--- config.mk ---
export PLATFORM = asap7
export DESIGN_NAME = robo_seguidor
export DESIGN_NICKNAME = d
export VERILOG_FILES = /design/src/rtl/robo_pkg.sv /design/src/rtl/robo_seguidor.sv
export SDC_FILE = /design/constraint.sdc
export NUM_CORES = 1
export LEC_CHECK = 0
export BUFFER_PORTS_ARGS = -buffer_cell BUFx3_ASAP7_75t_R
export CAP_MARGIN = 5
export CORE_AREA = 1 1 9.1 9.3
export CORNER = TC
export DETAILED_ROUTE_END_ITERATION = 10
export DIE_AREA = 0 0 10.1 10.3
export PLACE_DENSITY = 0.85
export SETUP_SLACK_MARGIN = 5.0
export SYNTH_ARGS = -nofsm -noshare
export SYNTH_HDL_FRONTEND = slang
export SYNTH_SLANG_ARGS = --single-unit
--- constraint.sdc ---
# times in ps, capacitances in fF
create_clock -name clock -period 500 [get_ports clock]
set_clock_uncertainty 15 [all_clocks]
set_input_delay 50 -clock clock [delete_from_list [all_inputs] [get_ports clock]]
set_output_delay 50 -clock clock [all_outputs]
set_load 0.5 [all_outputs]
--- src/rtl/robo_pkg.sv ---
// Shared encodings and heading helpers for the left-hand wall-follower.
// Orientation and action codes differ for S/E, so moves always go through dir_to_acao.
package robo_pkg;

  localparam logic [2:0] OR_N = 3'b001;
  localparam logic [2:0] OR_W = 3'b010;
  localparam logic [2:0] OR_E = 3'b011;
  localparam logic [2:0] OR_S = 3'b100;

  localparam logic [2:0] AC_NONE = 3'b000;
  localparam logic [2:0] AC_N    = 3'b001;
  localparam logic [2:0] AC_W    = 3'b010;
  localparam logic [2:0] AC_S    = 3'b011;
  localparam logic [2:0] AC_E    = 3'b100;

  typedef enum logic [2:0] {
    ST_IDLE   = 3'd0,
    ST_SETTLE = 3'd1,
    ST_DECIDE = 3'd2,
    ST_DONE   = 3'd3,
    ST_FAIL   = 3'd4
  } state_t;

  function automatic logic [2:0] left_of(input logic [2:0] o);
    case (o)
      OR_N:    left_of = OR_W;
      OR_W:    left_of = OR_S;
      OR_S:    left_of = OR_E;
      OR_E:    left_of = OR_N;
      default: left_of = OR_N;
    endcase
  endfunction

  function automatic logic [2:0] right_of(input logic [2:0] o);
    case (o)
      OR_N:    right_of = OR_E;
      OR_E:    right_of = OR_S;
      OR_S:    right_of = OR_W;
      OR_W:    right_of = OR_N;
      default: right_of = OR_N;
    endcase
  endfunction

  function automatic logic [2:0] dir_to_acao(input logic [2:0] o);
    case (o)
      OR_N:    dir_to_acao = AC_N;
      OR_W:    dir_to_acao = AC_W;
      OR_S:    dir_to_acao = AC_S;
      OR_E:    dir_to_acao = AC_E;
      default: dir_to_acao = AC_NONE;
    endcase
  endfunction

endpackage

--- src/rtl/robo_seguidor.sv ---
// Left-hand wall-follower: sense-decide-act sequencer driving the map block,
// with a tracked position copy, step budget and trapped detection.
module robo_seguidor
  import robo_pkg::*;
#(
  parameter int START_ROW = 1,
  parameter int START_COL = 1,
  parameter int GOAL_ROW  = 18,
  parameter int GOAL_COL  = 18,
  parameter int STEP_W    = 10,
  parameter int MAX_STEPS = 1023
) (
  input  logic              clock,
  input  logic              reset,
  input  logic              start,
  input  logic              head,
  input  logic              left,
  output logic [2:0]        acao,
  output logic [2:0]        orientacao,
  output logic              busy,
  output logic              done,
  output logic              fail,
  output logic [STEP_W-1:0] steps,
  output logic [7:0]        pos_row,
  output logic [7:0]        pos_col
);

  localparam logic [7:0]        START_ROW_C = 8'(START_ROW);
  localparam logic [7:0]        START_COL_C = 8'(START_COL);
  localparam logic [7:0]        GOAL_ROW_C  = 8'(GOAL_ROW);
  localparam logic [7:0]        GOAL_COL_C  = 8'(GOAL_COL);
  localparam logic [STEP_W-1:0] MAX_C       = STEP_W'(MAX_STEPS);
  localparam logic [STEP_W-1:0] STEP_ONE    = STEP_W'(1);

  state_t            state_r;
  logic [1:0]        settle_r;
  logic [1:0]        spin_r;
  logic [2:0]        acao_r;
  logic [2:0]        orient_r;
  logic              busy_r;
  logic              done_r;
  logic              fail_r;
  logic [STEP_W-1:0] steps_r;
  logic [7:0]        row_r;
  logic [7:0]        col_r;

  logic [2:0]        move_dir_s;
  logic [7:0]        next_row_s;
  logic [7:0]        next_col_s;

  // Direction of a move this DECIDE (left turn wins) and the resulting cell.
  always_comb begin
    move_dir_s = orient_r;
    next_row_s = row_r;
    next_col_s = col_r;
    if (!left) begin
      move_dir_s = left_of(orient_r);
    end else begin
      move_dir_s = orient_r;
    end
    case (move_dir_s)
      OR_N:    next_row_s = row_r - 8'd1;
      OR_S:    next_row_s = row_r + 8'd1;
      OR_W:    next_col_s = col_r - 8'd1;
      OR_E:    next_col_s = col_r + 8'd1;
      default: next_row_s = row_r;
    endcase
  end

  // Controller FSM with all outputs registered; acao defaults to a no-move each cycle.
  always_ff @(posedge clock or posedge reset) begin
    if (reset) begin
      state_r  <= ST_IDLE;
      settle_r <= 2'd0;
      spin_r   <= 2'd0;
      acao_r   <= AC_NONE;
      orient_r <= OR_N;
      busy_r   <= 1'b0;
      done_r   <= 1'b0;
      fail_r   <= 1'b0;
      steps_r  <= '0;
      row_r    <= START_ROW_C;
      col_r    <= START_COL_C;
    end else begin
      acao_r <= AC_NONE;
      case (state_r)
        ST_IDLE, ST_DONE, ST_FAIL: begin
          if (start) begin
            steps_r  <= '0;
            spin_r   <= 2'd0;
            settle_r <= 2'd0;
            done_r   <= 1'b0;
            fail_r   <= 1'b0;
            busy_r   <= 1'b1;
            state_r  <= ST_SETTLE;
          end
        end
        ST_SETTLE: begin
          if (settle_r == 2'd1) begin
            settle_r <= 2'd0;
            state_r  <= ST_DECIDE;
          end else begin
            settle_r <= settle_r + 2'd1;
          end
        end
        ST_DECIDE: begin
          if (row_r == GOAL_ROW_C && col_r == GOAL_COL_C) begin
            done_r  <= 1'b1;
            busy_r  <= 1'b0;
            state_r <= ST_DONE;
          end else if (steps_r == MAX_C) begin
            fail_r  <= 1'b1;
            busy_r  <= 1'b0;
            state_r <= ST_FAIL;
          end else if (!left || !head) begin
            orient_r <= move_dir_s;
            acao_r   <= dir_to_acao(move_dir_s);
            row_r    <= next_row_s;
            col_r    <= next_col_s;
            steps_r  <= steps_r + STEP_ONE;
            spin_r   <= 2'd0;
            state_r  <= ST_SETTLE;
          end else if (spin_r == 2'd3) begin
            // Every heading tried from this cell without an opening: boxed in.
            fail_r  <= 1'b1;
            busy_r  <= 1'b0;
            state_r <= ST_FAIL;
          end else begin
            orient_r <= right_of(orient_r);
            spin_r   <= spin_r + 2'd1;
            state_r  <= ST_SETTLE;
          end
        end
        default: begin
          busy_r  <= 1'b0;
          state_r <= ST_IDLE;
        end
      endcase
    end
  end

  assign acao       = acao_r;
  assign orientacao = orient_r;
  assign busy       = busy_r;
  assign done       = done_r;
  assign fail       = fail_r;
  assign steps      = steps_r;
  assign pos_row    = row_r;
  assign pos_col    = col_r;

endmodule
==> out/qor.yml, run 1 <==
outcome:
  status: "completed"
worst_setup_path:
  path_class: "register to register"
  crit_path_end_kind: "register"
  crit_top_cell: "INVx3"
  critPathTopFamily: "simple AND/OR/NAND/NOR gates"
  crit_fanout: 9
  critical_path_required_ps: 520
  critical_path.cell_chain: "INVx3 > AND4x1 > NOR2x1 > INVx3 > FAx1 > INVx1 > OR4x1 > OR3x1 > AO21x1 > XNOR2x1"
  cp_data_arrival_time_ps: 426
  timing.critical_path.buf_inv: 3
  critPathLaunchType: "register"
  cpMaxStageDelayCell: "DFFASRHQNx1"
  critical-path-max-stage-delay_ps: 98
placed_design:
  gp_congestion: 0.5395
  hpwl_um: 574.5
  pre_cts_ws_ps: 103.2
  port_buffers: 39
routing:
  drcViolationCount: 0
  dr.pass1.iters: 3
  ant_nets: 0
  vias: 2948
  wl_per_cell_um: 1.692
  via_per_inst: 6.715
  drt_iter0_drc: 56
  wl_um: 743
job:
  drv_cap: 0
synthesis:
  syn_area_um2: 39.85
  avgSynthCellArea_um2: 0.1328
  synth_cells: 300
  yosysSeqAreaShare: 0.3996
  ys_ff_latch: 42
  synthDistinctLibCells: 36
  ys.warnings.count: 1
sta:
  fin_crit_sh: 0.8114
  setup_slack_ps: 94.28
  fin_tns_setup_ps: 0
  setup_viol: 0
  tightestPinTransition_ps: 198.7
  rsz0062_at_grt: "no"
  slew_viol_final: 0
  hold_viol: 0
  hold_ws_ps: 7.380
  max_freq_ghz: 2.465
  max_slew_margin: 0.3791
  period_minus_slack_ps: 405.7
power:
  p_int_w: 0.0002473
  switching_power_w: 0.0001862
  seqPwrFrac: 0.346
  vdd_drop_max_mv: 2.602
  combPwrFrac: 0.512
  p_per_area_nw_per_um2: 9275
  netSwitchingFraction: 0.4295
  p_leak_nw: 35.44
  clockPowerShare: 0.142
floorplanning:
  row_count: 30
  start_util: 0.6114
  dieArea_um2: 104.0
  die_y_um: 10.30
  pin_count: 40
  core_um2: 65.17
  die_width_um: 10.10
clock_network:
  clk_pin_slew_ps: 38
  clk_path_buf_depth: 2
  htreeDepth: 2
  post-cts-setup-buffer-count: 0
  cts_sinks: 42
  cts_buffers: 5
  cts_tree: "done"
  ctsResizeCount: 0
  cts_hold_buf: 0
  clockRootBuffer: "BUFx2"
  clock_latency_ps: 54
layout:
  area_growth_pct: 17.31
  diodes: 0
  fin_nets: 385
  final_util: 0.7172
  layout-drive-gt1-share: 0.2559
global_routing:
  grt_max_degree: 23
  grt_pass1_vias: 2718
  grt_pass1_wl_um: 1226
  track_usage: 0.08889
  grt.overflow.total: 0
min_path:
  hold_class: "input pin to register"
==> flip-flops by register name (all words and copies together), names as in the netlist <==
signal	cells
orientacao	3
acao	3
pos_col	8
steps	10
done	1
settle_r	2
fail	1
state_r	3
pos_row	8
busy	1
spin_r	2
==> per-stage QoR <==
stage | cell area [µm²] | total power (W) | instances
floorplan | 41.64 | 0.0003337 | 341
global placement | 45.85 | 0.0003692 | 431
detailed placement | 45.85 | 0.0003726 | 431
CTS | 46.74 | 0.0004334 | 439
global route | 46.74 | 0.0004491 | 439
finish | 46.74 | 0.0004335 | 439
==> cells in the final DEF, fill, tap and decap left out <==
| cell | count |
|---|---|
| OR5x1 | 4 |
| AOI21x1 | 6 |
| FAx1 | 2 |
| OR4x2 | 1 |
| AND4x1 | 10 |
| DFFASRHQNx1 | 42 |
| INVx2 | 5 |
| XNOR2x1 | 12 |
| BUFx2 | 5 |
| OA22x2 | 1 |
| NOR2x1 | 12 |
| NAND2x2 | 1 |
| AND2x2 | 15 |
| AND4x2 | 2 |
| OR4x1 | 14 |
| AO22x1 | 1 |
| INVx1 | 44 |
| OA21x2 | 6 |
| INVx3 | 3 |
| AO21x1 | 36 |
| AO32x1 | 2 |
| AND5x1 | 4 |
| AND3x1 | 15 |
| XOR2x2 | 1 |
| NAND2x1 | 12 |
| BUFx8 | 3 |
| NOR2x2 | 1 |
| XNOR2x2 | 4 |
| TIEHIx1 | 42 |
| OAI21x1 | 3 |
| BUFx3 | 41 |
| OAI22x1 | 1 |
| AO31x2 | 2 |
| OA211x2 | 2 |
| OR3x1 | 20 |
| OR2x2 | 4 |
==> power by group through the flow <==
| stage | combinational (W) | clock, W | sequential [W] |
|---|---|---|---|
| 2_1_floorplan | 0.000203 | 0 | 0.000131 |
| 3_3_place_gp | 0.000218 | 0 | 0.000151 |
| 3_5_place_dp | 0.000221 | 0 | 0.000152 |
| 4_1_cts | 0.000222 | 0.0000625 | 0.000149 |
| 5_1_grt | 0.000233 | 0.0000649 | 0.000152 |
| 6_report | 0.000222 | 0.0000616 | 0.000150 |
==> metal layers <==
metal,wire length [µm],GRT usage
M2,263,0.2077
M3,373,0.1776
M4,86,0.02787
M5,20,0.02185
M6,0,0
M7,0,0
==> cell type report <==
type                    instances  area (µm²)
well taps                      60       1.750
multi-input cells             194       20.32
clock buffers                   8      0.8894
repair buffers                 41       3.587
tie cells                      42       1.837
inverters                      52       2.435
fillers                       346       18.43
flip-flops and latches         42       15.92
==> kinds of logic (layout without fill, tap and decap cells) <==
kind of cell / count (synthesis) / count (layout) / share of synthesized area
AOI/OAI and AO/OA: 60 / 60 / 0.1548
DFF: 42 / 42 / 0.3996
buffers and inverters: 63 / 101 / 0.08928
xor gates and xnor gates: 17 / 17 / 0.07281
other: 1 / 42 / 0.001098
adders and majority gates: 2 / 2 / 0.01025
and+or+nand+nor: 115 / 115 / 0.2722
==> synthesized netlist by cell type (all sizes together) <==
cell	count	area (µm²)
AND2	15	1.312
AND3	15	1.312
AND4	12	1.254
AND5	4	0.4666
AO21	36	3.149
AO22	1	0.1312
AO31	2	0.4666
AO32	2	0.2333
AOI21	6	0.6998
BUF	11	1.123
DFFASRHQN	42	15.92
FA	2	0.4082
INV	52	2.435
NAND2	13	1.196
NOR2	13	1.196
OA21	6	0.6124
OA211	2	0.2333
OA22	1	0.1458
OAI21	3	0.3499
OAI22	1	0.1458
OR2	4	0.3499
OR3	20	1.750
OR4	15	1.545
OR5	4	0.4666
TIEHI	1	0.04374
XNOR2	16	2.741
XOR2	1	0.1604
==> worst reg2reg max path: cells and delay by family, from the launching register on <==
kind | cells | stage delay [ps]
AND/OR/NAND/NOR | 4 | 129
buffers and inverters | 3 | 64
flip-flops | 1 | 98
XOR/XNOR | 1 | 13
AO/OA/AOI/OAI | 1 | 24
adder cells (fa/ha/maj) | 1 | 42
==> worst paths after layout <==
| path | from | end | slack, ps | cells past startpoint |
|---|---|---|---|---|
| setup / recovery | orientacao[1]$_DFFE_PP0P_ | pos_col[6]$_DFFE_PP0P_ | 94 | 10 |
| hold / removal | start | state_r[2]$_DFFE_PP0P_ | 7 | 3 |
| setup reg to reg | orientacao[1]$_DFFE_PP0P_ | pos_col[6]$_DFFE_PP0P_ | 94 | 10 |
| hold reg to reg | busy$_DFFE_PP0P_ | busy$_DFFE_PP0P_ | 42 | 1 |
| max in group asynchronous | reset | done$_DFFE_PP0P_ | 343 | 3 |
| min in group asynchronous | reset | steps[2]$_DFFE_PP0P_ | 23 | 2 |
Note: power is estimated with default switching activity, not from simulation.
==> run 2, diff against run 1 <==
--- a/config.mk
+++ b/config.mk
@@ -7,11 +7,11 @@
 export LEC_CHECK = 0
 export BUFFER_PORTS_ARGS = -buffer_cell BUFx3_ASAP7_75t_R
 export CAP_MARGIN = 5
-export CORE_AREA = 1 1 9.1 9.3
+export CORE_AREA = 1 1 9.4 9.6
 export CORNER = TC
 export DETAILED_ROUTE_END_ITERATION = 10
-export DIE_AREA = 0 0 10.1 10.3
-export PLACE_DENSITY = 0.85
+export DIE_AREA = 0 0 10.4 10.6
+export PLACE_DENSITY = 0.8
 export SETUP_SLACK_MARGIN = 5.0
 export SYNTH_ARGS = -nofsm -noshare
 export SYNTH_HDL_FRONTEND = slang
==> constraint.sdc (replaced) <==
# times in ps, capacitances in fF
create_clock -name clock -period 420 [get_ports clock]
set_clock_uncertainty 15 [all_clocks]
set_input_delay 42 -clock clock [delete_from_list [all_inputs] [get_ports clock]]
set_output_delay 42 -clock clock [all_outputs]
set_load 0.5 [all_outputs]
==> run 2 against run 1 <==
  * Combinational power is 27% higher
  * Sequential share of layout area fell by 0.35 points
  * Global-route usage down 0.23 points
  * Design area rose by 1.0%
  * Critical path type unchanged
  * Critical endpoint is now pos_row[6]$_DFFE_PP0P_
  * Largest power group unchanged
==> out/qor.yml, run 2 (same netlist as run 1, synthesis figures left out) <==
outcome:
  status: "completed"
power:
  p_per_area_nw_per_um2: 11060
  p_leak_nw: 36.04
  clockPowerShare: 0.141
  netSwitchingFraction: 0.4253
  switching_power_w: 0.0002220
  seqPwrFrac: 0.322
  combPwrFrac: 0.537
  vdd_drop_max_mv: 3.195
  p_int_w: 0.0003001
layout:
  mostFrequentLayoutCells: "BUFx3, INVx1, DFFASRHQNx1, TIEHIx1, AO21x1"
  final_util: 0.6741
  fill_cells: 386
  fin_nets: 390
  diodes: 0
  largest_reg_flops: 10
  final_common_cell: "BUFx3"
  area_growth_pct: 18.51
  layout-drive-gt1-share: 0.2656
worst_setup_path:
  r2r_start: "orientacao[1]$_DFFE_PP0P_"
  reg2reg_depth: 9
  path_class: "register to register"
  r2r_setup_slack_ps: 27
  critPathLaunchType: "register"
  reg2reg_to: "pos_row[6]$_DFFE_PP0P_"
  critical-path-max-stage-delay_ps: 97
  critical_path_required_ps: 441
  crit_top_cell: "INVx3"
  crit_path_end_kind: "register"
  crit_fanout: 9
  cpMaxStageDelayCell: "DFFASRHQNx1"
  critical_path.cell_chain: "INVx3 > OR3x1 > AOI21x1 > INVx3 > FAx1 > NAND2x1 > OR4x1 > AO21x1 > XNOR2x1"
  cp_data_arrival_time_ps: 414
job:
  drv_cap: 0
sta:
  fin_tns_setup_ps: 0
  slew_viol_final: 0
  max_freq_ghz: 2.544
  max_slew_margin: 0.3534
  rsz0062_at_grt: "no"
  tightestPinTransition_ps: 206.9
  period_minus_slack_ps: 393.1
  setup_viol: 0
  hold_viol: 0
  fin_crit_sh: 0.9360
placed_design:
  hpwl_um: 583.1
  port_buffers: 39
  gp_congestion: 0.5548
global_routing:
  grt_pass1_vias: 2761
  grt_max_degree: 23
  grt.overflow.total: 0
  track_usage: 0.08660
  grt_pass1_wl_um: 1267
min_path:
  hp-start: "head"
  holdPathEnd: "spin_r[0]$_DFFE_PP0P_"
  worstHoldPathCells: 3
  hold_class: "input pin to register"
clock_network:
  cts_sinks: 42
  clk_path_buf_depth: 2
  cts_buffers: 5
  ctsResizeCount: 0
  clockRootBuffer: "BUFx2"
  htreeDepth: 2
  clk_pin_slew_ps: 38
  clock_latency_ps: 55
  cts_tree: "done"
routing:
  wl_m3_um: 362
  drcViolationCount: 0
  via_per_inst: 6.686
  ant_nets: 0
  dr.pass1.iters: 3
  wl_um: 746
  wl_m2_um: 270
  wl_m4_um: 89
  drt_iter0_drc: 135
  wl_per_cell_um: 1.673
  vias: 2982
floorplanning:
  core_um2: 70.06
  pin_count: 40
  die_y_um: 10.60
  die_width_um: 10.40
  row_count: 31
  start_util: 0.5688
  dieArea_um2: 110.2
==> run 2: cell count changes in the layout (fill, tap and decap cells not counted) <==
cell | before | now
BUFx3 | 41 | 45
BUFx2 | 5 | 6
==> run 2: worst max-delay path by stage <==
stage,startpoint,end,cells after the start
2_1_floorplan,orientacao[0]$_DFFE_PP1P_,pos_col[6]$_DFFE_PP0P_,11
3_3_place_gp,orientacao[1]$_DFFE_PP0P_,pos_row[6]$_DFFE_PP0P_,9
3_5_place_dp,orientacao[1]$_DFFE_PP0P_,pos_row[6]$_DFFE_PP0P_,9
4_1_cts,orientacao[1]$_DFFE_PP0P_,pos_row[6]$_DFFE_PP0P_,9
5_1_grt,orientacao[1]$_DFFE_PP0P_,pos_row[6]$_DFFE_PP0P_,9
6_report,orientacao[1]$_DFFE_PP0P_,pos_row[6]$_DFFE_PP0P_,9
==> run 2: metrics by stage <==
stage | hold WS [ps] | total power, W | area (µm²) | setup slack, ps | cells
6_report | 9.990 | 0.0005221 | 47.22 | 26.86 | 446
5_1_grt | 6.530 | 0.0005442 | 47.22 | 14.92 | 446
4_1_cts | 8.502 | 0.0005240 | 47.22 | 28.64 | 446
3_5_place_dp | 44.40 | 0.0004513 | 46.26 | 32.06 | 437
3_3_place_gp | 43.14 | 0.0004482 | 46.26 | 43.55 | 437
2_1_floorplan | 41.11 | 0.0003972 | 41.64 | 61.07 | 341
==> run 2: final cells by class <==
cell class	count	area [µm²]	area share
inverter	52	2.435	0.05156
tap	62	1.808	0.03828
timing repair buffer	46	4.010	0.08490
tie	42	1.837	0.03890
multi-input combinational	194	20.32	0.4304
clock buffer	8	0.8894	0.01883
sequential	42	15.92	0.3371
==> run 2: worst max-delay path, delay by kind of cell (launching register included) <==
kind	cells	cell delay, ps
adders and majority gates	1	49
and+or+nand+nor	3	96
AOI/OAI and AO/OA	2	58
buffers and inverters	2	46
DFF	1	97
xor gates and xnor gates	1	13
==> run 2: layer usage <==
layer  up-vias  track usage  share of wire
M7           -            0              0
M6           0            0              0
M5           0      0.02309          0.031
M4          25      0.02721           0.12
M3         209       0.1715           0.49
M2        1623       0.2018           0.36
M1        1125            -              -
==> run 2: power groups by stage <==
stage	logic [W]	clock network, W	registers, W
after floorplan	0.000242	0	0.000156
after global placement	0.000278	0	0.000171
after detailed placement	0.000280	0	0.000171
after CTS	0.000282	0.0000747	0.000168
after global routing	0.000295	0.0000781	0.000171
final	0.000281	0.0000736	0.000168
==> run 2: what timing repair did <==
| action | in CTS | in global routing |
|---|---|---|
| hold buffers | 1 | 0 |
| setup endpoints to repair | 0 | 0 |
| hold endpoints to repair | 1 | 0 |
| setup buffers | 0 | 0 |
==> run 3, diff against run 2 <==
--- a/config.mk
+++ b/config.mk
@@ -7,11 +7,13 @@
 export LEC_CHECK = 0
 export BUFFER_PORTS_ARGS = -buffer_cell BUFx3_ASAP7_75t_R
 export CAP_MARGIN = 5
-export CORE_AREA = 1 1 9.4 9.6
+export CELL_PAD_IN_SITES_DETAIL_PLACEMENT = 1
+export CELL_PAD_IN_SITES_GLOBAL_PLACEMENT = 1
+export CORE_AREA = 1 1 10.5 10.7
 export CORNER = TC
 export DETAILED_ROUTE_END_ITERATION = 10
-export DIE_AREA = 0 0 10.4 10.6
-export PLACE_DENSITY = 0.8
+export DIE_AREA = 0 0 11.5 11.7
+export PLACE_DENSITY_LB_ADDON = 0.1
 export SETUP_SLACK_MARGIN = 5.0
 export SYNTH_ARGS = -nofsm -noshare
 export SYNTH_HDL_FRONTEND = slang
==> constraint.sdc (replaced) <==
# times in ps, capacitances in fF
create_clock -name clock -period 380 [get_ports clock]
set_clock_uncertainty 15 [all_clocks]
set_input_delay 38 -clock clock [delete_from_list [all_inputs] [get_ports clock]]
set_output_delay 38 -clock clock [all_outputs]
set_load 0.5 [all_outputs]
==> run 3 against run 2 <==
  * Hold slack lost 5.1 ps
  * Clock power grew 6.7%
  * Utilization down 13 points
  * Final cell count increased by 4.9%
  * Largest cell class unchanged
  * Highest routed layer unchanged
==> out/qor.yml, run 3 (same netlist as run 1, synthesis figures left out) <==
outcome:
  status: "completed"
layout:
  mostFrequentLayoutCells: "BUFx3, INVx1, DFFASRHQNx1, TIEHIx1, AO21x1"
  layout-drive-gt1-share: 0.2915
  fill_cells: 680
  stdcell_count: 468
  area_growth_pct: 21.95
  diodes: 0
  final_common_cell: "BUFx3"
  largest_reg_flops: 10
  fin_nets: 404
worst_setup_path:
  critical-path-max-stage-delay_ps: 83
  crit_path_end_kind: "register"
  critPathLaunchType: "register"
  critPathTopFamily: "simple AND/OR/NAND/NOR gates"
  cpMaxStageDelayCell: "DFFASRHQNx1"
  cp_data_arrival_time_ps: 376
  path_class: "register to register"
  crit_fanout: 8
  critical_path.cell_chain: "OR5x1 > OR4x1 > NAND2x2 > OR3x1 > AO21x1 > XNOR2x1"
  r2r_start: "steps[0]$_DFFE_PP0P_"
  reg2reg_depth: 6
  timing.critical_path.buf_inv: 0
  r2r_setup_slack_ps: 26
  critical_path_required_ps: 401
  reg2reg_to: "pos_col[5]$_DFFE_PP0P_"
placed_design:
  post-place-cells: 458
  hpwl_um: 666.2
  gp_congestion: 0.5268
  port_buffers: 39
routing:
  wl_um: 857
  dr.pass1.iters: 3
  wl_per_cell_um: 1.831
  ant_nets: 0
  wl_m3_um: 420
  drcViolationCount: 0
  wl_m4_um: 59
  drt_iter0_drc: 95
  via_per_inst: 6.472
  wl_m2_um: 354
  vias: 3029
clock_network:
  htreeDepth: 2
  clk_path_buf_depth: 2
  clockRootBuffer: "BUFx2"
  ctsResizeCount: 0
  clk_pin_slew_ps: 39
  clock_latency_ps: 55
  cts_tree: "done"
  cts_hold_buf: 2
  cts_sinks: 42
  post-cts-setup-buffer-count: 0
  cts_buffers: 5
global_routing:
  grt_pass1_vias: 2950
  grt_pass1_wl_um: 1455
  grt_max_degree: 19
  track_usage: 0.08148
  grt.overflow.total: 0
floorplanning:
  pin_count: 40
  dieArea_um2: 134.6
  start_util: 0.4462
  die_y_um: 11.70
  row_count: 35
  die_width_um: 11.50
  core_um2: 89.30
job:
  drv_cap: 0
min_path:
  hold_class: "input pin to asynchronous set/reset pin"
power:
  vdd_drop_max_mv: 3.433
  p_per_area_nw_per_um2: 12290
  p_leak_nw: 37.91
sta:
  max_slew_margin: 0.5934
  hold_viol: 0
  max_freq_ghz: 2.822
  period_minus_slack_ps: 354.4
  fin_tns_setup_ps: 0
  fin_crit_sh: 0.9327
  setup_viol: 0
  rsz0062_at_grt: "no"
  tightestPinTransition_ps: 130.1
  slew_viol_final: 0
==> run 3: power breakdown <==
part | total (W) | internal (W) | switching, W
clock network | 0.0000785 | 0.0000358 | 0.0000428
logic | 0.000348 | 0.000167 | 0.000180
registers | 0.000171 | 0.000141 | 0.0000302
total | 0.000597 | 0.000344 | 0.000253
==> run 3: final cells by class <==
type | instances | area (µm²) | area share
Sequential cell | 42 | 15.92 | 0.3276
Timing Repair Buffer | 60 | 5.220 | 0.1074
Clock buffer | 8 | 0.8165 | 0.01680
Tap cell | 70 | 2.041 | 0.04200
Tie cell | 42 | 1.837 | 0.03780
Multi-Input combinational cell | 194 | 20.32 | 0.4182
Inverter | 52 | 2.435 | 0.05011
==> run 3: stage by stage <==
| step | hold WS [ps] | util | power (W) | area, µm² | worst slack (ps) |
|---|---|---|---|---|---|
| floorplan | 38.60 | - | 0.0004390 | 41.64 | 21.07 |
| global placement | 44.10 | 0.5334 | 0.0005198 | 47.63 | 33.12 |
| detailed placement | 44.91 | 0.5334 | 0.0005232 | 47.63 | 27.72 |
| CTS | 3.095 | 0.5442 | 0.0006009 | 48.60 | 24.71 |
| global route | 2.602 | 0.5442 | 0.0006257 | 48.60 | 14.99 |
| finish | 4.864 | 0.5442 | 0.0005971 | 48.60 | 25.58 |
==> run 3: how the worst max path moves through the flow <==
| stage | to | startpoint | cells after the start | slack (ps) |
|---|---|---|---|---|
| 6_report | pos_col[5]$_DFFE_PP0P_ | steps[0]$_DFFE_PP0P_ | 6 | 26 |
| 2_1_floorplan | pos_col[6]$_DFFE_PP0P_ | orientacao[0]$_DFFE_PP1P_ | 11 | 21 |
| 4_1_cts | pos_col[5]$_DFFE_PP0P_ | steps[0]$_DFFE_PP0P_ | 6 | 25 |
| 3_5_place_dp | pos_col[5]$_DFFE_PP0P_ | steps[0]$_DFFE_PP0P_ | 6 | 28 |
| 3_3_place_gp | pos_col[5]$_DFFE_PP0P_ | steps[0]$_DFFE_PP0P_ | 6 | 33 |
| 5_1_grt | pos_col[5]$_DFFE_PP0P_ | steps[0]$_DFFE_PP0P_ | 6 | 15 |
==> run 3: worst register-to-register path, stage delays in order (launching register included) <==
cell	delay, ps
DFFASRHQNx1	83
OR5x1	56
OR4x1	53
NAND2x2	29
OR3x1	46
AO21x1	32
XNOR2x1	23
==> run 3: per-layer routing <==
layer  track usage  share of wire
M4         0.01969          0.069
M7               0              0
M2          0.2024           0.41
M5         0.02075          0.027
M6               0              0
M3          0.1566           0.49
